The PDK used here is ASAP7 with modified .lib files: the timing, capacitance and power values were changed, while the .lef, .gds and wire RC files are unchanged. All results below are for the modified .lib, and differ from what the original PDK gives.

--- src/rtl/leaf_pkg.sv ---
`default_nettype none
// +----------------------------------------------------------------------+
// | leaf_pkg : shared constants and width helpers for leaf_out_merge      |
// | Rev 1.0                                                               |
// +----------------------------------------------------------------------+
package leaf_pkg;

  localparam int PAYLOAD_BITS_DEFAULT = 32;

  function automatic int clog2(input int value);
    int result;
    result = 0;
    for (int i = 0; i < 31; i++) begin
      if ((1 << i) < value) result = i + 1;
    end
    return result;
  endfunction

  // Channel-id field never collapses to zero width, even for one channel.
  function automatic int ch_id_bits(input int num_ch);
    return (clog2(num_ch) < 1) ? 1 : clog2(num_ch);
  endfunction

endpackage
`default_nettype wire

--- src/rtl/leaf_sync_fifo.sv ---
`default_nettype none
// +----------------------------------------------------------------------+
// | leaf_sync_fifo : per-channel FIFO, 2^DEPTH_BITS words, sync flush     |
// | Rev 1.0                                                               |
// +----------------------------------------------------------------------+
module leaf_sync_fifo #(
  parameter int WIDTH      = 32,
  parameter int DEPTH_BITS = 2
) (
  input  logic             clk,
  input  logic             rst,
  input  logic             flush,
  input  logic             push,
  input  logic [WIDTH-1:0] din,
  input  logic             pop,
  output logic [WIDTH-1:0] dout,
  output logic             full,
  output logic             empty
);

  localparam int DEPTH = 1 << DEPTH_BITS;

  logic [WIDTH-1:0]    mem [DEPTH];
  logic [DEPTH_BITS:0] wr_ptr;
  logic [DEPTH_BITS:0] rd_ptr;
  logic                do_push;
  logic                do_pop;

  // Extra MSB distinguishes full (MSBs differ) from empty (pointers equal).
  assign empty   = (wr_ptr == rd_ptr);
  assign full    = (wr_ptr[DEPTH_BITS] != rd_ptr[DEPTH_BITS]) &&
                   (wr_ptr[DEPTH_BITS-1:0] == rd_ptr[DEPTH_BITS-1:0]);
  assign dout    = mem[rd_ptr[DEPTH_BITS-1:0]];
  assign do_push = push && !full && !flush;
  assign do_pop  = pop && !empty && !flush;

  always_ff @(posedge clk or posedge rst) begin
    if (rst) begin
      wr_ptr <= '0;
      rd_ptr <= '0;
    end else if (flush) begin
      wr_ptr <= '0;
      rd_ptr <= '0;
    end else begin
      if (do_push) wr_ptr <= wr_ptr + 1'b1;
      if (do_pop)  rd_ptr <= rd_ptr + 1'b1;
    end
  end

  always_ff @(posedge clk) begin
    if (do_push) mem[wr_ptr[DEPTH_BITS-1:0]] <= din;
  end

endmodule
`default_nettype wire

--- src/rtl/leaf_out_merge.sv ---
`default_nettype none
// +----------------------------------------------------------------------+
// | leaf_out_merge : round-robin merge of NUM_CH ap_vld/ap_ack channels   |
// | Optional LEAF_MERGE_STATS_EN adds per-channel push counters. Rev 1.0  |
// +----------------------------------------------------------------------+
module leaf_out_merge
  import leaf_pkg::*;
#(
  parameter  int NUM_CH          = 4,
  parameter  int PAYLOAD_BITS    = PAYLOAD_BITS_DEFAULT,
  parameter  int FIFO_DEPTH_BITS = 2,
  localparam int CH_BITS         = ch_id_bits(NUM_CH)
) (
  input  logic                           clk_user,
  input  logic                           reset,
  input  logic [NUM_CH*PAYLOAD_BITS-1:0] din_leaf_user2interface,
  input  logic [NUM_CH-1:0]              vld_user2interface,
  output logic [NUM_CH-1:0]              ack_interface2user,
  input  logic                           flush,
  output logic [CH_BITS+PAYLOAD_BITS-1:0] dout_merge,
  output logic                           dout_vld,
  input  logic                           dout_ack,
`ifdef LEAF_MERGE_STATS_EN
  output logic [NUM_CH*16-1:0]           pkt_cnt,
`endif
  output logic [NUM_CH-1:0]              fifo_full
);

  localparam logic [0:0] OUT_EMPTY = 1'b0;
  localparam logic [0:0] OUT_FULL  = 1'b1;

  logic [0:0]              state;
  logic [CH_BITS-1:0]      last_grant;
  logic [CH_BITS-1:0]      grant_ch;
  logic                    grant_found;
  logic                    load_en;
  logic [NUM_CH-1:0]       fifo_empty;
  logic [NUM_CH-1:0]       push;
  logic [NUM_CH-1:0]       pop;
  logic [PAYLOAD_BITS-1:0] fifo_dout [NUM_CH];

  assign ack_interface2user = vld_user2interface & ~fifo_full & {NUM_CH{~flush & ~reset}};
  assign push               = ack_interface2user;
  assign dout_vld           = (state == OUT_FULL);
  assign load_en            = ((state == OUT_EMPTY) || dout_ack) && grant_found && !flush;

  for (genvar k = 0; k < NUM_CH; k++) begin : g_fifo
    leaf_sync_fifo #(
      .WIDTH      (PAYLOAD_BITS),
      .DEPTH_BITS (FIFO_DEPTH_BITS)
    ) u_fifo (
      .clk   (clk_user),
      .rst   (reset),
      .flush (flush),
      .push  (push[k]),
      .din   (din_leaf_user2interface[k*PAYLOAD_BITS +: PAYLOAD_BITS]),
      .pop   (pop[k]),
      .dout  (fifo_dout[k]),
      .full  (fifo_full[k]),
      .empty (fifo_empty[k])
    );
  end

  // Round-robin search starting one past the previous winner.
  always_comb begin
    int                 idx_int;
    logic [CH_BITS-1:0] idx;
    grant_found = 1'b0;
    grant_ch    = '0;
    idx_int     = 0;
    idx         = '0;
    for (int i = 0; i < NUM_CH; i++) begin
      idx_int = (int'(last_grant) + 1 + i) % NUM_CH;
      idx     = CH_BITS'(idx_int);
      if (!grant_found && !fifo_empty[idx]) begin
        grant_found = 1'b1;
        grant_ch    = idx;
      end
    end
  end

  always_comb begin
    pop = '0;
    for (int k = 0; k < NUM_CH; k++) begin
      pop[k] = load_en && (grant_ch == CH_BITS'(k));
    end
  end

  always_ff @(posedge clk_user or posedge reset) begin
    if (reset) begin
      state      <= OUT_EMPTY;
      dout_merge <= '0;
      last_grant <= CH_BITS'(NUM_CH - 1);
    end else if (flush) begin
      state      <= OUT_EMPTY;
      dout_merge <= '0;
    end else if (load_en) begin
      state      <= OUT_FULL;
      dout_merge <= {grant_ch, fifo_dout[grant_ch]};
      last_grant <= grant_ch;
    end else if ((state == OUT_FULL) && dout_ack) begin
      state      <= OUT_EMPTY;
    end
  end

`ifdef LEAF_MERGE_STATS_EN
  // Counts accepted words; flush leaves history intact.
  always_ff @(posedge clk_user or posedge reset) begin
    if (reset) begin
      pkt_cnt <= '0;
    end else begin
      for (int k = 0; k < NUM_CH; k++) begin
        if (push[k]) pkt_cnt[k*16 +: 16] <= pkt_cnt[k*16 +: 16] + 16'd1;
      end
    end
  end
`endif

endmodule
`default_nettype wire

--- config.mk ---
export PLATFORM = asap7
export DESIGN_NAME = leaf_out_merge
export DESIGN_NICKNAME = d
export VERILOG_FILES = /design/src/rtl/leaf_pkg.sv /design/src/rtl/leaf_sync_fifo.sv /design/src/rtl/leaf_out_merge.sv
export SDC_FILE = /design/constraint.sdc
export NUM_CORES = 1
export LEC_CHECK = 0
export BC_NLDM_LIB_FILES = /design/modified/asap7sc7p5t_AO_RVT_FF_nldm_211120.lib /design/modified/asap7sc7p5t_INVBUF_RVT_FF_nldm_220122.lib /design/modified/asap7sc7p5t_OA_RVT_FF_nldm_211120.lib /design/modified/asap7sc7p5t_SIMPLE_RVT_FF_nldm_211120.lib /design/modified/asap7sc7p5t_SEQ_RVT_FF_nldm_220123.lib
export BUFFER_PORTS_ARGS = -buffer_cell BUFx3_ASAP7_75t_R
export CAP_MARGIN = 25
export CORE_ASPECT_RATIO = 0.75
export CORE_MARGIN = 0.75
export CORE_UTILIZATION = 56
export CORNER = BC
export CTS_BUF_LIST = BUFx16f_ASAP7_75t_R
export CTS_CLUSTER_SIZE = 10
export DETAILED_ROUTE_END_ITERATION = 8
export PLACE_DENSITY = 0.76
export SYNTH_ARGS = -nofsm -noshare
export SYNTH_HDL_FRONTEND = slang
export SYNTH_SLANG_ARGS = --single-unit
--- constraint.sdc ---
# times in ps, capacitances in fF
create_clock -name clk_user -period 540 [get_ports clk_user]
set_clock_uncertainty 10 [all_clocks]
set_input_delay 0 -clock clk_user [delete_from_list [all_inputs] [get_ports clk_user]]
set_output_delay 0 -clock clk_user [all_outputs]
set_load 5 [all_outputs]
--- asap7_excerpts/config.mk ---
# From asap7/config.mk (excerpt)
# The design's config.mk overrides what is set with ?=.
export DONT_USE_CELLS          = *x1p*_ASAP7* *xp*_ASAP7*
export DONT_USE_CELLS          += SDF* ICG*
export MIN_ROUTING_LAYER       ?= M2
export MIN_CLK_ROUTING_LAYER   ?= M4
export MAX_ROUTING_LAYER       ?= M7
--- asap7_excerpts/tech.lef ---
# From asap7/lef/asap7_tech_1x_201209.lef (excerpt)
LAYER M1
  TYPE ROUTING ;
  DIRECTION VERTICAL ;
  PITCH 0.036 ;
  WIDTH 0.018 ;
END M1
LAYER M2
  TYPE ROUTING ;
  DIRECTION HORIZONTAL ;
  WIDTH 0.018 ;
  PITCH 0.045 0.036 ;
END M2
LAYER M3
  TYPE ROUTING ;
  DIRECTION VERTICAL ;
  PITCH 0.036 ;
  WIDTH 0.018 ;
END M3
LAYER M4
  TYPE ROUTING ;
  DIRECTION HORIZONTAL ;
  PITCH 0.048 ;
  WIDTH 0.024 ;
END M4
LAYER M5
  TYPE ROUTING ;
  DIRECTION VERTICAL ;
  PITCH 0.048 ;
  WIDTH 0.024 ;
END M5
LAYER M6
  TYPE ROUTING ;
  DIRECTION HORIZONTAL ;
  PITCH 0.064 ;
  WIDTH 0.032 ;
END M6
LAYER M7
  TYPE ROUTING ;
  DIRECTION VERTICAL ;
  PITCH 0.064 ;
  WIDTH 0.032 ;
  TYPE ROUTING ;
  DIRECTION VERTICAL ;
END M7
# From asap7/lef/asap7sc7p5t_28_R_1x_220121a.lef (excerpt)
SITE asap7sc7p5t
  CLASS CORE ;
  SIZE 0.054 BY 0.270 ;
END asap7sc7p5t
--- asap7_excerpts/setRC.tcl ---
# From asap7/setRC.tcl (excerpt)
# Resistance in kohm and capacitance in fF, per um of wire. Final timing uses extracted values instead.
set_layer_rc -layer M2 -resistance 4.62311E-02 -capacitance 1.84542E-01
set_layer_rc -layer M3 -resistance 3.63251E-02 -capacitance 1.53955E-01
set_layer_rc -layer M4 -resistance 2.03083E-02 -capacitance 1.89434E-01
set_layer_rc -layer M5 -resistance 1.93005E-02 -capacitance 1.71593E-01
set_layer_rc -layer M6 -resistance 1.18619E-02 -capacitance 1.76146E-01
set_layer_rc -layer M7 -resistance 1.25311E-02 -capacitance 1.47030E-01
set_wire_rc -signal -resistance 3.23151E-02 -capacitance 1.73323E-01
set_wire_rc -clock -resistance 5.13971E-02 -capacitance 1.44549E-01
--- asap7_excerpts/modified/cells.lib ---
/* modified .lib (not the original values) */
/* Excerpt of the modified library that the flow read. It holds, for a selection of cell families,
   the type with the most total area after synthesis. Some cells of the worst setup path after
   layout are included. Some of that path's arcs have their delay table, with only the index points
   near the path's slews and loads. Of an arc's conditions, only those that set its delay on the
   path are kept. The other tables are samples, cut to their first index points. Units and nominal
   conditions, the same in each file, are given once. Other cells, attributes and tables are
   omitted. */
/* /design/modified/asap7sc7p5t_AO_RVT_FF_nldm_211120.lib (modified) */
library (asap7sc7p5t_AO_RVT_FF_nldm_211120) {
  delay_model : table_lookup;
  capacitive_load_unit (1,ff);
  leakage_power_unit : "1pW";
  time_unit : "1ps";
  voltage_unit : "1V";
  nom_voltage : 0.77;
  lu_table_template (delay_template_7x7_x1) {
    variable_1 : input_net_transition;
    variable_2 : total_output_net_capacitance;
  }
  power_lut_template (power_template_7x7_x1) {
    variable_1 : input_transition_time;
    variable_2 : total_output_net_capacitance;
  }
  cell (AO21x1_ASAP7_75t_R) {
    area : 0.08748;
    leakage_power () {
      value : 56.5904;
    }
    pin (Y) {
      direction : output;
      function : "(A1 * A2) + (B)";
      max_capacitance : 46.08;
      timing () {
        related_pin : "B";
        timing_sense : positive_unate;
        timing_type : combinational;
        when : "(!A1 * A2)";
        cell_fall (delay_template_7x7_x1) {
          index_1 ("5, 10, 20");
          index_2 ("0.72, 1.44");
          values ( \
            "11.9887, 13.7351", \
            "12.8806, 14.6283", \
            "14.5514, 16.3166" \
          );
        }
      }
      internal_power () {
        related_pin : "B";
        when : "(!A1 * !A2)";
        rise_power (power_template_7x7_x1) {
          index_1 ("5, 10");
          index_2 ("0.72, 1.44, 2.88");
          values ( \
            "0.217985, 0.22824, 0.237134", \
            "0.207519, 0.215957, 0.225162" \
          );
        }
      }
    }
    pin (A1) {
      direction : input;
      capacitance : 0.694409;
    }
    pin (A2) {
      direction : input;
      capacitance : 0.710274;
    }
    pin (B) {
      direction : input;
      capacitance : 0.710599;
    }
  }
}
/* /design/modified/asap7sc7p5t_INVBUF_RVT_FF_nldm_220122.lib (modified) */
library (asap7sc7p5t_INVBUF_RVT_FF_nldm_211120) {
  lu_table_template (delay_template_7x7_x1) {
    variable_1 : input_net_transition;
    variable_2 : total_output_net_capacitance;
  }
  cell (BUFx2_ASAP7_75t_R) {
    area : 0.0729;
    leakage_power () {
      value : 53.9267;
    }
    pin (Y) {
      direction : output;
      function : "A";
      max_capacitance : 92.16;
    }
    pin (A) {
      direction : input;
      capacitance : 0.582812;
    }
  }
  cell (BUFx3_ASAP7_75t_R) {
    area : 0.08748;
    pin (Y) {
      direction : output;
      function : "A";
      max_capacitance : 92.16;
      timing () {
        related_pin : "A";
        timing_sense : positive_unate;
        timing_type : combinational;
        cell_rise (delay_template_7x7_x1) {
          index_1 ("160, 320");
          index_2 ("5.76, 11.52, 23.04, 46.08");
          values ( \
            "25.9417, 29.9113, 37.4843, 52.6594", \
            "31.2247, 35.5325, 43.1903, 58.2293" \
          );
        }
      }
    }
    pin (A) {
      direction : input;
      capacitance : 0.700448;
    }
  }
  cell (INVx1_ASAP7_75t_R) {
    area : 0.04374;
    leakage_power () {
      value : 33.9208;
    }
    pin (Y) {
      direction : output;
      function : "!A";
      max_capacitance : 46.08;
      timing () {
        related_pin : "A";
        timing_sense : negative_unate;
        timing_type : combinational;
        cell_rise (delay_template_7x7_x1) {
          index_1 ("10, 20");
          index_2 ("0.72, 1.44, 2.88");
          values ( \
            "4.2985, 5.70207, 8.18233", \
            "5.64612, 7.51049, 10.4483" \
          );
        }
      }
    }
    pin (A) {
      direction : input;
      capacitance : 0.683716;
    }
  }
}
/* /design/modified/asap7sc7p5t_OA_RVT_FF_nldm_211120.lib (modified) */
library (asap7sc7p5t_OA_RVT_FF_nldm_211120) {
  lu_table_template (delay_template_7x7_x1) {
    variable_1 : input_net_transition;
    variable_2 : total_output_net_capacitance;
  }
  cell (OA211x2_ASAP7_75t_R) {
    area : 0.11664;
    leakage_power () {
      value : 109.87;
    }
    pin (Y) {
      direction : output;
      function : "(A1 * B * C) + (A2 * B * C)";
      max_capacitance : 92.16;
      timing () {
        related_pin : "A1";
        timing_sense : positive_unate;
        timing_type : combinational;
        cell_rise (delay_template_7x7_x1) {
          index_1 ("5, 10, 20");
          index_2 ("1.44, 2.88, 5.76");
          values ( \
            "15.4872, 17.7948, 21.6061", \
            "16.623, 18.854, 22.6836", \
            "18.8097, 21.0949, 24.9101" \
          );
        }
      }
    }
    pin (A1) {
      direction : input;
      capacitance : 0.568224;
    }
    pin (A2) {
      direction : input;
      capacitance : 0.59894;
    }
    pin (B) {
      direction : input;
      capacitance : 0.458868;
    }
    pin (C) {
      direction : input;
      capacitance : 0.469624;
    }
  }
}
/* /design/modified/asap7sc7p5t_SIMPLE_RVT_FF_nldm_211120.lib (modified) */
library (asap7sc7p5t_SIMPLE_RVT_FF_nldm_250407) {
  lu_table_template (delay_template_7x7) {
    variable_1 : input_net_transition;
    variable_2 : total_output_net_capacitance;
  }
  power_lut_template (power_template_7x7) {
    variable_1 : input_transition_time;
    variable_2 : total_output_net_capacitance;
  }
  cell (AND3x1_ASAP7_75t_R) {
    area : 0.08748;
    cell_leakage_power : 41.2687;
    leakage_power () {
      value : 41.2687;
    }
    pin (Y) {
      direction : output;
      function : "(A * B * C)";
      max_capacitance : 46.08;
    }
    pin (A) {
      direction : input;
      capacitance : 0.79052;
    }
    pin (B) {
      direction : input;
      capacitance : 0.741061;
    }
    pin (C) {
      direction : input;
      capacitance : 0.780955;
    }
  }
  cell (AND3x2_ASAP7_75t_R) {
    area : 0.10206;
    pin (Y) {
      direction : output;
      function : "(A * B * C)";
      max_capacitance : 92.16;
      timing () {
        related_pin : "C";
        timing_sense : positive_unate;
        timing_type : combinational;
        cell_rise (delay_template_7x7) {
          index_1 ("20, 40, 80");
          index_2 ("46.08, 92.16");
          values ( \
            "77.5512, 132.91", \
            "79.6084, 134.972", \
            "82.8734, 138.236" \
          );
        }
      }
    }
    pin (A) {
      direction : input;
      capacitance : 0.791492;
    }
    pin (B) {
      direction : input;
      capacitance : 0.740925;
    }
    pin (C) {
      direction : input;
      capacitance : 0.781077;
    }
  }
  cell (NAND2x1_ASAP7_75t_R) {
    area : 0.08748;
    cell_leakage_power : 40.8928;
    leakage_power () {
      value : 40.8928;
    }
    pin (Y) {
      direction : output;
      function : "(!A) + (!B)";
      max_capacitance : 46.08;
      timing () {
        related_pin : "A";
        timing_sense : negative_unate;
        timing_type : combinational;
        cell_rise (delay_template_7x7) {
          index_1 ("5, 10, 20");
          index_2 ("0.72, 1.44, 2.88");
          values ( \
            "4.34277, 5.46403, 7.64361", \
            "5.26063, 6.38859, 8.58301", \
            "6.88481, 8.2269, 10.5078" \
          );
        }
      }
    }
    pin (A) {
      direction : input;
      capacitance : 1.29478;
    }
    pin (B) {
      direction : input;
      capacitance : 1.29666;
    }
  }
  cell (NOR2x1_ASAP7_75t_R) {
    area : 0.08748;
    cell_leakage_power : 25.2301;
    leakage_power () {
      value : 25.2301;
    }
    pin (Y) {
      direction : output;
      function : "(!A * !B)";
      max_capacitance : 46.08;
      internal_power () {
        related_pin : "B";
        rise_power (power_template_7x7) {
          index_1 ("5, 10");
          index_2 ("0.72, 1.44, 2.88");
          values ( \
            "0.990721, 1.01362, 1.03203", \
            "0.965265, 0.984252, 1.00927" \
          );
        }
      }
    }
    pin (A) {
      direction : input;
      capacitance : 1.44896;
    }
    pin (B) {
      direction : input;
      capacitance : 1.46857;
    }
  }
  cell (NOR3x1_ASAP7_75t_R) {
    area : 0.16038;
    pin (Y) {
      direction : output;
      function : "(!A * !B * !C)";
      max_capacitance : 46.08;
      timing () {
        related_pin : "C";
        timing_sense : negative_unate;
        timing_type : combinational;
        cell_fall (delay_template_7x7) {
          index_1 ("5, 10, 20, 40");
          index_2 ("0.72, 1.44, 2.88, 5.76");
          values ( \
            "7.9523, 9.52182, 12.5236, 18.3193", \
            "9.20245, 10.7853, 13.8009, 19.6127", \
            "11.6881, 13.3872, 16.4467, 22.2823", \
            "15.3044, 17.4631, 21.2447, 27.6539" \
          );
        }
      }
    }
    pin (A) {
      direction : input;
      capacitance : 1.90886;
    }
    pin (B) {
      direction : input;
      capacitance : 1.85733;
    }
    pin (C) {
      direction : input;
      capacitance : 1.80508;
    }
  }
  cell (OR3x1_ASAP7_75t_R) {
    area : 0.08748;
    cell_leakage_power : 70.6225;
    leakage_power () {
      value : 70.6225;
    }
    pin (Y) {
      direction : output;
      function : "(A) + (B) + (C)";
      max_capacitance : 46.08;
      timing () {
        related_pin : "A";
        timing_sense : positive_unate;
        timing_type : combinational;
        cell_rise (delay_template_7x7) {
          index_1 ("5, 10");
          index_2 ("0.72, 1.44");
          values ( \
            "8.08828, 9.77354", \
            "9.22768, 10.9151" \
          );
        }
      }
    }
    pin (A) {
      direction : input;
      capacitance : 0.699454;
    }
    pin (B) {
      direction : input;
      capacitance : 0.65611;
    }
    pin (C) {
      direction : input;
      capacitance : 0.691507;
    }
  }
  cell (TIEHIx1_ASAP7_75t_R) {
    area : 0.04374;
    cell_leakage_power : 0.67458;
    leakage_power () {
      value : 0.67458;
    }
    pin (H) {
      direction : output;
      function : "1";
    }
  }
  cell (XNOR2x2_ASAP7_75t_R) {
    area : 0.16038;
    cell_leakage_power : 120.405;
    leakage_power () {
      value : 120.405;
    }
    pin (Y) {
      direction : output;
      function : "(A * B) + (!A * !B)";
      max_capacitance : 92.16;
    }
    pin (A) {
      direction : input;
      capacitance : 1.16882;
    }
    pin (B) {
      direction : input;
      capacitance : 1.09549;
    }
  }
  cell (XOR2x2_ASAP7_75t_R) {
    area : 0.16038;
    pin (Y) {
      direction : output;
      function : "(A * !B) + (!A * B)";
      max_capacitance : 92.16;
      timing () {
        related_pin : "B";
        timing_sense : non_unate;
        timing_type : combinational;
        cell_rise (delay_template_7x7) {
          index_1 ("80, 160");
          index_2 ("5.76, 11.52");
          values ( \
            "28.2591, 33.1644", \
            "34.0908, 39.0079" \
          );
        }
      }
    }
    pin (A) {
      direction : input;
      capacitance : 1.07549;
    }
    pin (B) {
      direction : input;
      capacitance : 1.16828;
    }
  }
}
/* /design/modified/asap7sc7p5t_SEQ_RVT_FF_nldm_220123.lib (modified) */
library (asap7sc7p5t_SEQ_RVT_FF_nldm_220123) {
  lu_table_template (delay_template_7x7) {
    variable_1 : input_net_transition;
    variable_2 : total_output_net_capacitance;
  }
  power_lut_template (passive_power_template_7x1) {
    variable_1 : input_transition_time;
  }
  cell (DFFASRHQNx1_ASAP7_75t_R) {
    area : 0.37908;
    pin (QN) {
      direction : output;
      function : "IQN";
      max_capacitance : 46.08;
      timing () {
        related_pin : "CLK";
        timing_sense : non_unate;
        timing_type : rising_edge;
        cell_rise (delay_template_7x7) {
          index_1 ("5, 10");
          index_2 ("23.04, 46.08");
          values ( \
            "58.8411, 93.313", \
            "59.6944, 94.3014" \
          );
        }
      }
    }
    pin (CLK) {
      direction : input;
      capacitance : 0.533341;
    }
    pin (D) {
      direction : input;
      capacitance : 0.660835;
    }
    pin (RESETN) {
      direction : input;
      capacitance : 0.851084;
    }
    pin (SETN) {
      direction : input;
      capacitance : 1.23433;
    }
    ff (IQN,IQNN) {
      clear : "!SETN";
      clocked_on : "CLK";
      next_state : "!D";
      preset : "!RESETN";
    }
  }
  cell (DFFHQNx1_ASAP7_75t_R) {
    area : 0.2916;
    leakage_power () {
      value : 93.4328;
    }
    pin (QN) {
      direction : output;
      function : "IQN";
      max_capacitance : 46.08;
    }
    pin (CLK) {
      direction : input;
      capacitance : 0.553331;
      internal_power () {
        when : "(!D * !QN)";
        fall_power (passive_power_template_7x1) {
          index_1 ("5, 10, 20");
          values ( \
            "0.729938, 0.724046, 0.718802" \
          );
        }
      }
    }
    pin (D) {
      direction : input;
      capacitance : 0.658631;
    }
    ff (IQN,IQNN) {
      clocked_on : "CLK";
      next_state : "!D";
    }
  }
}
The following results are with the modified .lib, not the original.
-- Use of the excerpt's cells after synthesis
- cells by type (library cell ; count ; area of all instances (um^2)):
    DFFHQNx1 ; 512 ; 149.299
    AO21x1 ; 552 ; 48.289
    NOR2x1 ; 487 ; 42.603
    OA211x2 ; 255 ; 29.743
    NAND2x1 ; 291 ; 25.457
    DFFASRHQNx1 ; 61 ; 23.124
    INVx1 ; 315 ; 13.778
    BUFx2 ; 182 ; 13.268
    OR3x1 ; 129 ; 11.285
    BUFx3 ; 38 ; 3.324
    XNOR2x2 ; 19 ; 3.047
    AND3x1 ; 28 ; 2.449
    XOR2x2 ; 8 ; 1.283
    NOR3x1 ; 1 ; 0.160
    AND3x2 ; 1 ; 0.102
    TIEHIx1 ; 1 ; 0.044
    types not in the excerpt (21) ; 149 ; 17.438
    all cells ; 3029 ; 384.693

-- Cell delays on the worst setup path of the routed design
With extracted wires. A load is pins plus wire; the timer also models wire resistance, so a delay can differ from the table's value at that load.
- path type: reg2reg
- clock arrival at the launching flip-flop: 53.1 ps
- arcs (library cell ; pins ; transitions ; input wire delay (ps) ; slew at the input (ps) ; fanout ; load capacitance (fF) ; arc delay (ps)):
    DFFASRHQNx1 ; CLK to QN ; rise to rise ; 0.0 ; 8.3 ; 36 ; 29.04 ; 65.2
    XOR2x2 ; B to Y ; rise to rise ; 1.7 ; 109.4 ; 3 ; 6.21 ; 30.5
    NOR3x1 ; C to Y ; rise to fall ; 0.3 ; 15.2 ; 2 ; 1.85 ; 13.0
    INVx1 ; A to Y ; fall to rise ; 0.2 ; 15.6 ; 1 ; 0.98 ; 5.6
    AND3x1 ; C to Y ; rise to rise ; 0.1 ; 6.7 ; 8 ; 8.03 ; 34.5
    AND3x2 ; C to Y ; rise to rise ; 1.1 ; 48.6 ; 51 ; 62.94 ; 84.6
    BUFx3 ; A to Y ; rise to rise ; 35.1 ; 218.8 ; 14 ; 16.89 ; 34.3
    NOR2x1 ; B to Y ; rise to fall ; 3.1 ; 32.3 ; 1 ; 0.92 ; 9.3
    AO21x1 ; B to Y ; fall to fall ; 0.1 ; 10.3 ; 1 ; 0.78 ; 13.0
- data arrival time: 384.9 ps
- data required time: 574.0 ps
- setup slack: 189.1 ps

The following results are with the modified .lib, not the original.
==> impl_results.md <==
* Hold WS at -1.32 ps
* Worst vdd ir at 7000 µV
* Wire length on M3 at 4.64 mm
* Unique masters post-synth at 37
* Die height at 24.2 µm
* CP Launch Type: flop
* Main synth FF type: DFFHQNx1
* Clock share of power at 0.327
* Cells on worst reg2reg path at 8
* Status: complete, but fails checks
* WL/cell at 2.26 µm
* Netlist Area Pre-Place at 385 µm²
* F_max at 2850 MHz
* Sequential share of the synthesized area at 0.448
* Antenna cells at 0
* Setup violators final at 0
* Final WS setup at 189 ps
* Placement Rows at 83
* Final net count at 4,215
* Critical R2R Capture: g_fifo[1].u_fifo.mem[2][9]
* Pin count of the biggest net entering global routing at 132
* Vias at 31,100
* Switch Pwr at 2.21 mW
* IO Pins at 179
* Setup tns final at 0 ps
* GP Congestion at 0.611
* Unrepaired setup endpoints after global routing: no
* Die width at 31.8 µm
* Num CTS Buffers at 67
* First-pass GRT wire length at 14.2 mm
* DP HPWL at 5.89 mm
* Delay-heaviest family, CP: simple AND/OR/NAND/NOR gates
* Vias in the first global route at 26,800
* Core area at 678 µm²
* Post-synth ARST share at 0.106
* First-pass DRT Iterations at 4
* M4 wire length at 1.45 mm
* MaxCap Viol Count at 0
* Synthesized area per cell at 0.127 µm²
* Top-count cell post-synth: AO21x1
* Hold Crit Depth at 7
* Largest fanout on the critical path at 51
* Switching share of power at 0.260
* Biggest area consumer among synthesized cells: DFFHQNx1
* Port bufs at 178
* Leak at 207 nW
* Worst hold path class: input pin to flop
* Data arrival, critical path at 385 ps
* Final period util at 0.650
* FF-to-FF Start: g_fifo[1].u_fifo.rd_ptr[0]
* Via density at 7.21
* Sinks on Clock Net at 573
* Buffer and inverter count on the worst path at 2
* Top post-synthesis cells by area: DFFHQNx1, AO21x1, NOR2x1
* Seq cells post-synth at 573
* Die ar. at 769 µm²
* Final Max Slew Viols at 16
* Int Power at 6.29 mW
* GRT Overall Usage at 0.145
* Critical path data required time at 574 ps
* ANT nets after route at 0
* Hold Crit Endpoint: g_fifo[1].u_fifo.mem[0][10]
* H-Tree Depth at 3
* Critical Path Sink Type: flop
* Clock-pin slew on the worst setup and hold paths at 8 ps
* Part of the power in registers at 0.290
* Wire length on M2 at 3.41 mm
* Synth top area share at 0.388
* # DRC at 0
* Slew @ Worst Pin at 327 ps
* Min-delay src: din_leaf_user2interface[42]
* CTS tree: done
* Crit path cell chain: XOR2x2, NOR3x1, INVx1, AND3x1, AND3x2, BUFx3, NOR2x1, AO21x1
* Clock Latency Late Sink at 53 ps
* Dpl ws at 213 ps
* Initial Util at 0.568
* Final min period at 351 ps
* Final wirelength at 9.74 mm
* Yosys synthesis warning count at 1
* # placed instances at 3,257
* Final hold vios at 5
* Root Driver: BUFx16f
* Max_slew headroom at -0.0209
* Critical path's largest stage delay at 85 ps
* Power Density at 17,400 mW/mm²
* Logic pwr share at 0.383
* Non-filler cells, final at 4,310
* Critical path class: flop to flop
* Critical-path top delay cell: AND3x2
* Syn Inst Count at 3,029
* Flop-to-flop setup slack at 189 ps
* Share of post-route cells with drive strength above 1 at 0.392
* 1st-iter DRT viols at 678
* Area delta synth->final at 26.8%
* Failing checks: hold timing, slew limit
* Clk buf depth at 3
* GR Overflow Total at 0
* Top cells by count, synth: AO21x1, DFFHQNx1, NOR2x1
-- worst reg2reg max path, stage delays in order, from the launching register on --
cell and delay (ps):
DFFASRHQNx1 65, XOR2x2 32, NOR3x1 13, INVx1 6
AND3x1 35, AND3x2 86, BUFx3 69, NOR2x1 12
AO21x1 13
-- metrics by stage --
step                      total power [mW]   util  cell area [µm²]
after detailed placement              5.35  0.579              393
after global placement                5.32  0.577              391
after floorplan                       4.93      -              387
final                                 8.50  0.720              488
after CTS                             8.34  0.687              465
after global routing                  8.64  0.720              488
-- area by class of cell --
cell class              instances  area (µm²)
fillers                      3137         190
tie cells                      61        2.67
inverters                     317        13.9
multi-input cells            1895         179
flip-flops and latches        573         172
repair buffers               1164        90.5
well taps                     208        6.07
clock inverters                21        1.09
clock buffers                  71        22.8
-- sequential cells by signal, summed over array words and instances, names as in the netlist --
name / cells
dout_merge: 34
g_fifo.u_fifo.wr_ptr: 12
g_fifo.u_fifo.rd_ptr: 12
g_fifo.u_fifo.mem: 512
last_grant: 2
dout_vld: 1
-- placed cells by master, fill, tap and decap left out, drive strengths merged --
cell type / instances
AO221: 4
XOR2: 8
OR3: 129
NAND2: 291
OA21: 43
OR5: 4
OA211: 255
OR4: 3
AO211: 1
DFFASRHQN: 61
NOR3: 2
INV: 338
OAI21: 4
AND3: 29
DFFHQN: 512
OA221: 1
AO21: 552
AND2: 21
AOI221: 2
OR2: 4
NAND3: 3
XNOR2: 20
AO32: 29
AND4: 1
TIEHI: 61
AOI21: 2
BUF: 1235
NOR2: 487
-- how the worst max path moves through the flow --
stage | startpoint | to | slack, ps | cells after the start
2_1_floorplan | g_fifo[0].u_fifo.wr_ptr[0] | g_fifo[3].u_fifo.rd_ptr[2] | 342 | 9
3_3_place_gp | g_fifo[0].u_fifo.rd_ptr[1] | dout_merge[20] | 218 | 9
3_5_place_dp | g_fifo[0].u_fifo.rd_ptr[1] | dout_merge[20] | 213 | 9
4_1_cts | g_fifo[0].u_fifo.rd_ptr[1] | dout_merge[20] | 201 | 9
5_1_grt | g_fifo[1].u_fifo.rd_ptr[0] | g_fifo[1].u_fifo.mem[2][9] | 194 | 8
6_report | g_fifo[1].u_fifo.rd_ptr[0] | g_fifo[1].u_fifo.mem[2][9] | 189 | 8
-- cells by family (layout without fill, tap and decap cells) --
group	Yosys count	in the layout	share of synthesized area
XOR/XNOR	28	28	0.0117
AO/OA/AOI/OAI	893	893	0.229
flip-flops	573	573	0.448
other	1	61	0.000114
buffers and inverters	560	1573	0.0880
AND/OR/NAND/NOR	974	974	0.223
-- routing by layer --
layer / part of all wire / global-route usage / vias up
M1: - / - / 12000
M2: 0.35 / 0.348 / 16500
M3: 0.48 / 0.281 / 2342
M4: 0.15 / 0.0524 / 265
M5: 0.026 / 0.0267 / 0
M6: 0 / 0 / 0
M7: 0 / 0 / -
-- power by group through the flow --
stage          clock network, mW  logic (mW)  registers (mW)
6_report                    2.78        3.26            2.47
5_1_grt                     2.83        3.33            2.48
4_1_cts                     2.77        3.10            2.46
3_5_place_dp                   0        2.86            2.48
3_3_place_gp                   0        2.84            2.48
2_1_floorplan                  0        2.50            2.43
-- what timing repair did --
action / 4_1_cts / 5_1_grt
gates resized for setup: 0 / 0
setup buffers: 0 / 0
hold buffers: 671 / 285
endpoints found under the hold margin: 566 / 235
No activity file was read; power rests on OpenSTA's default activity.
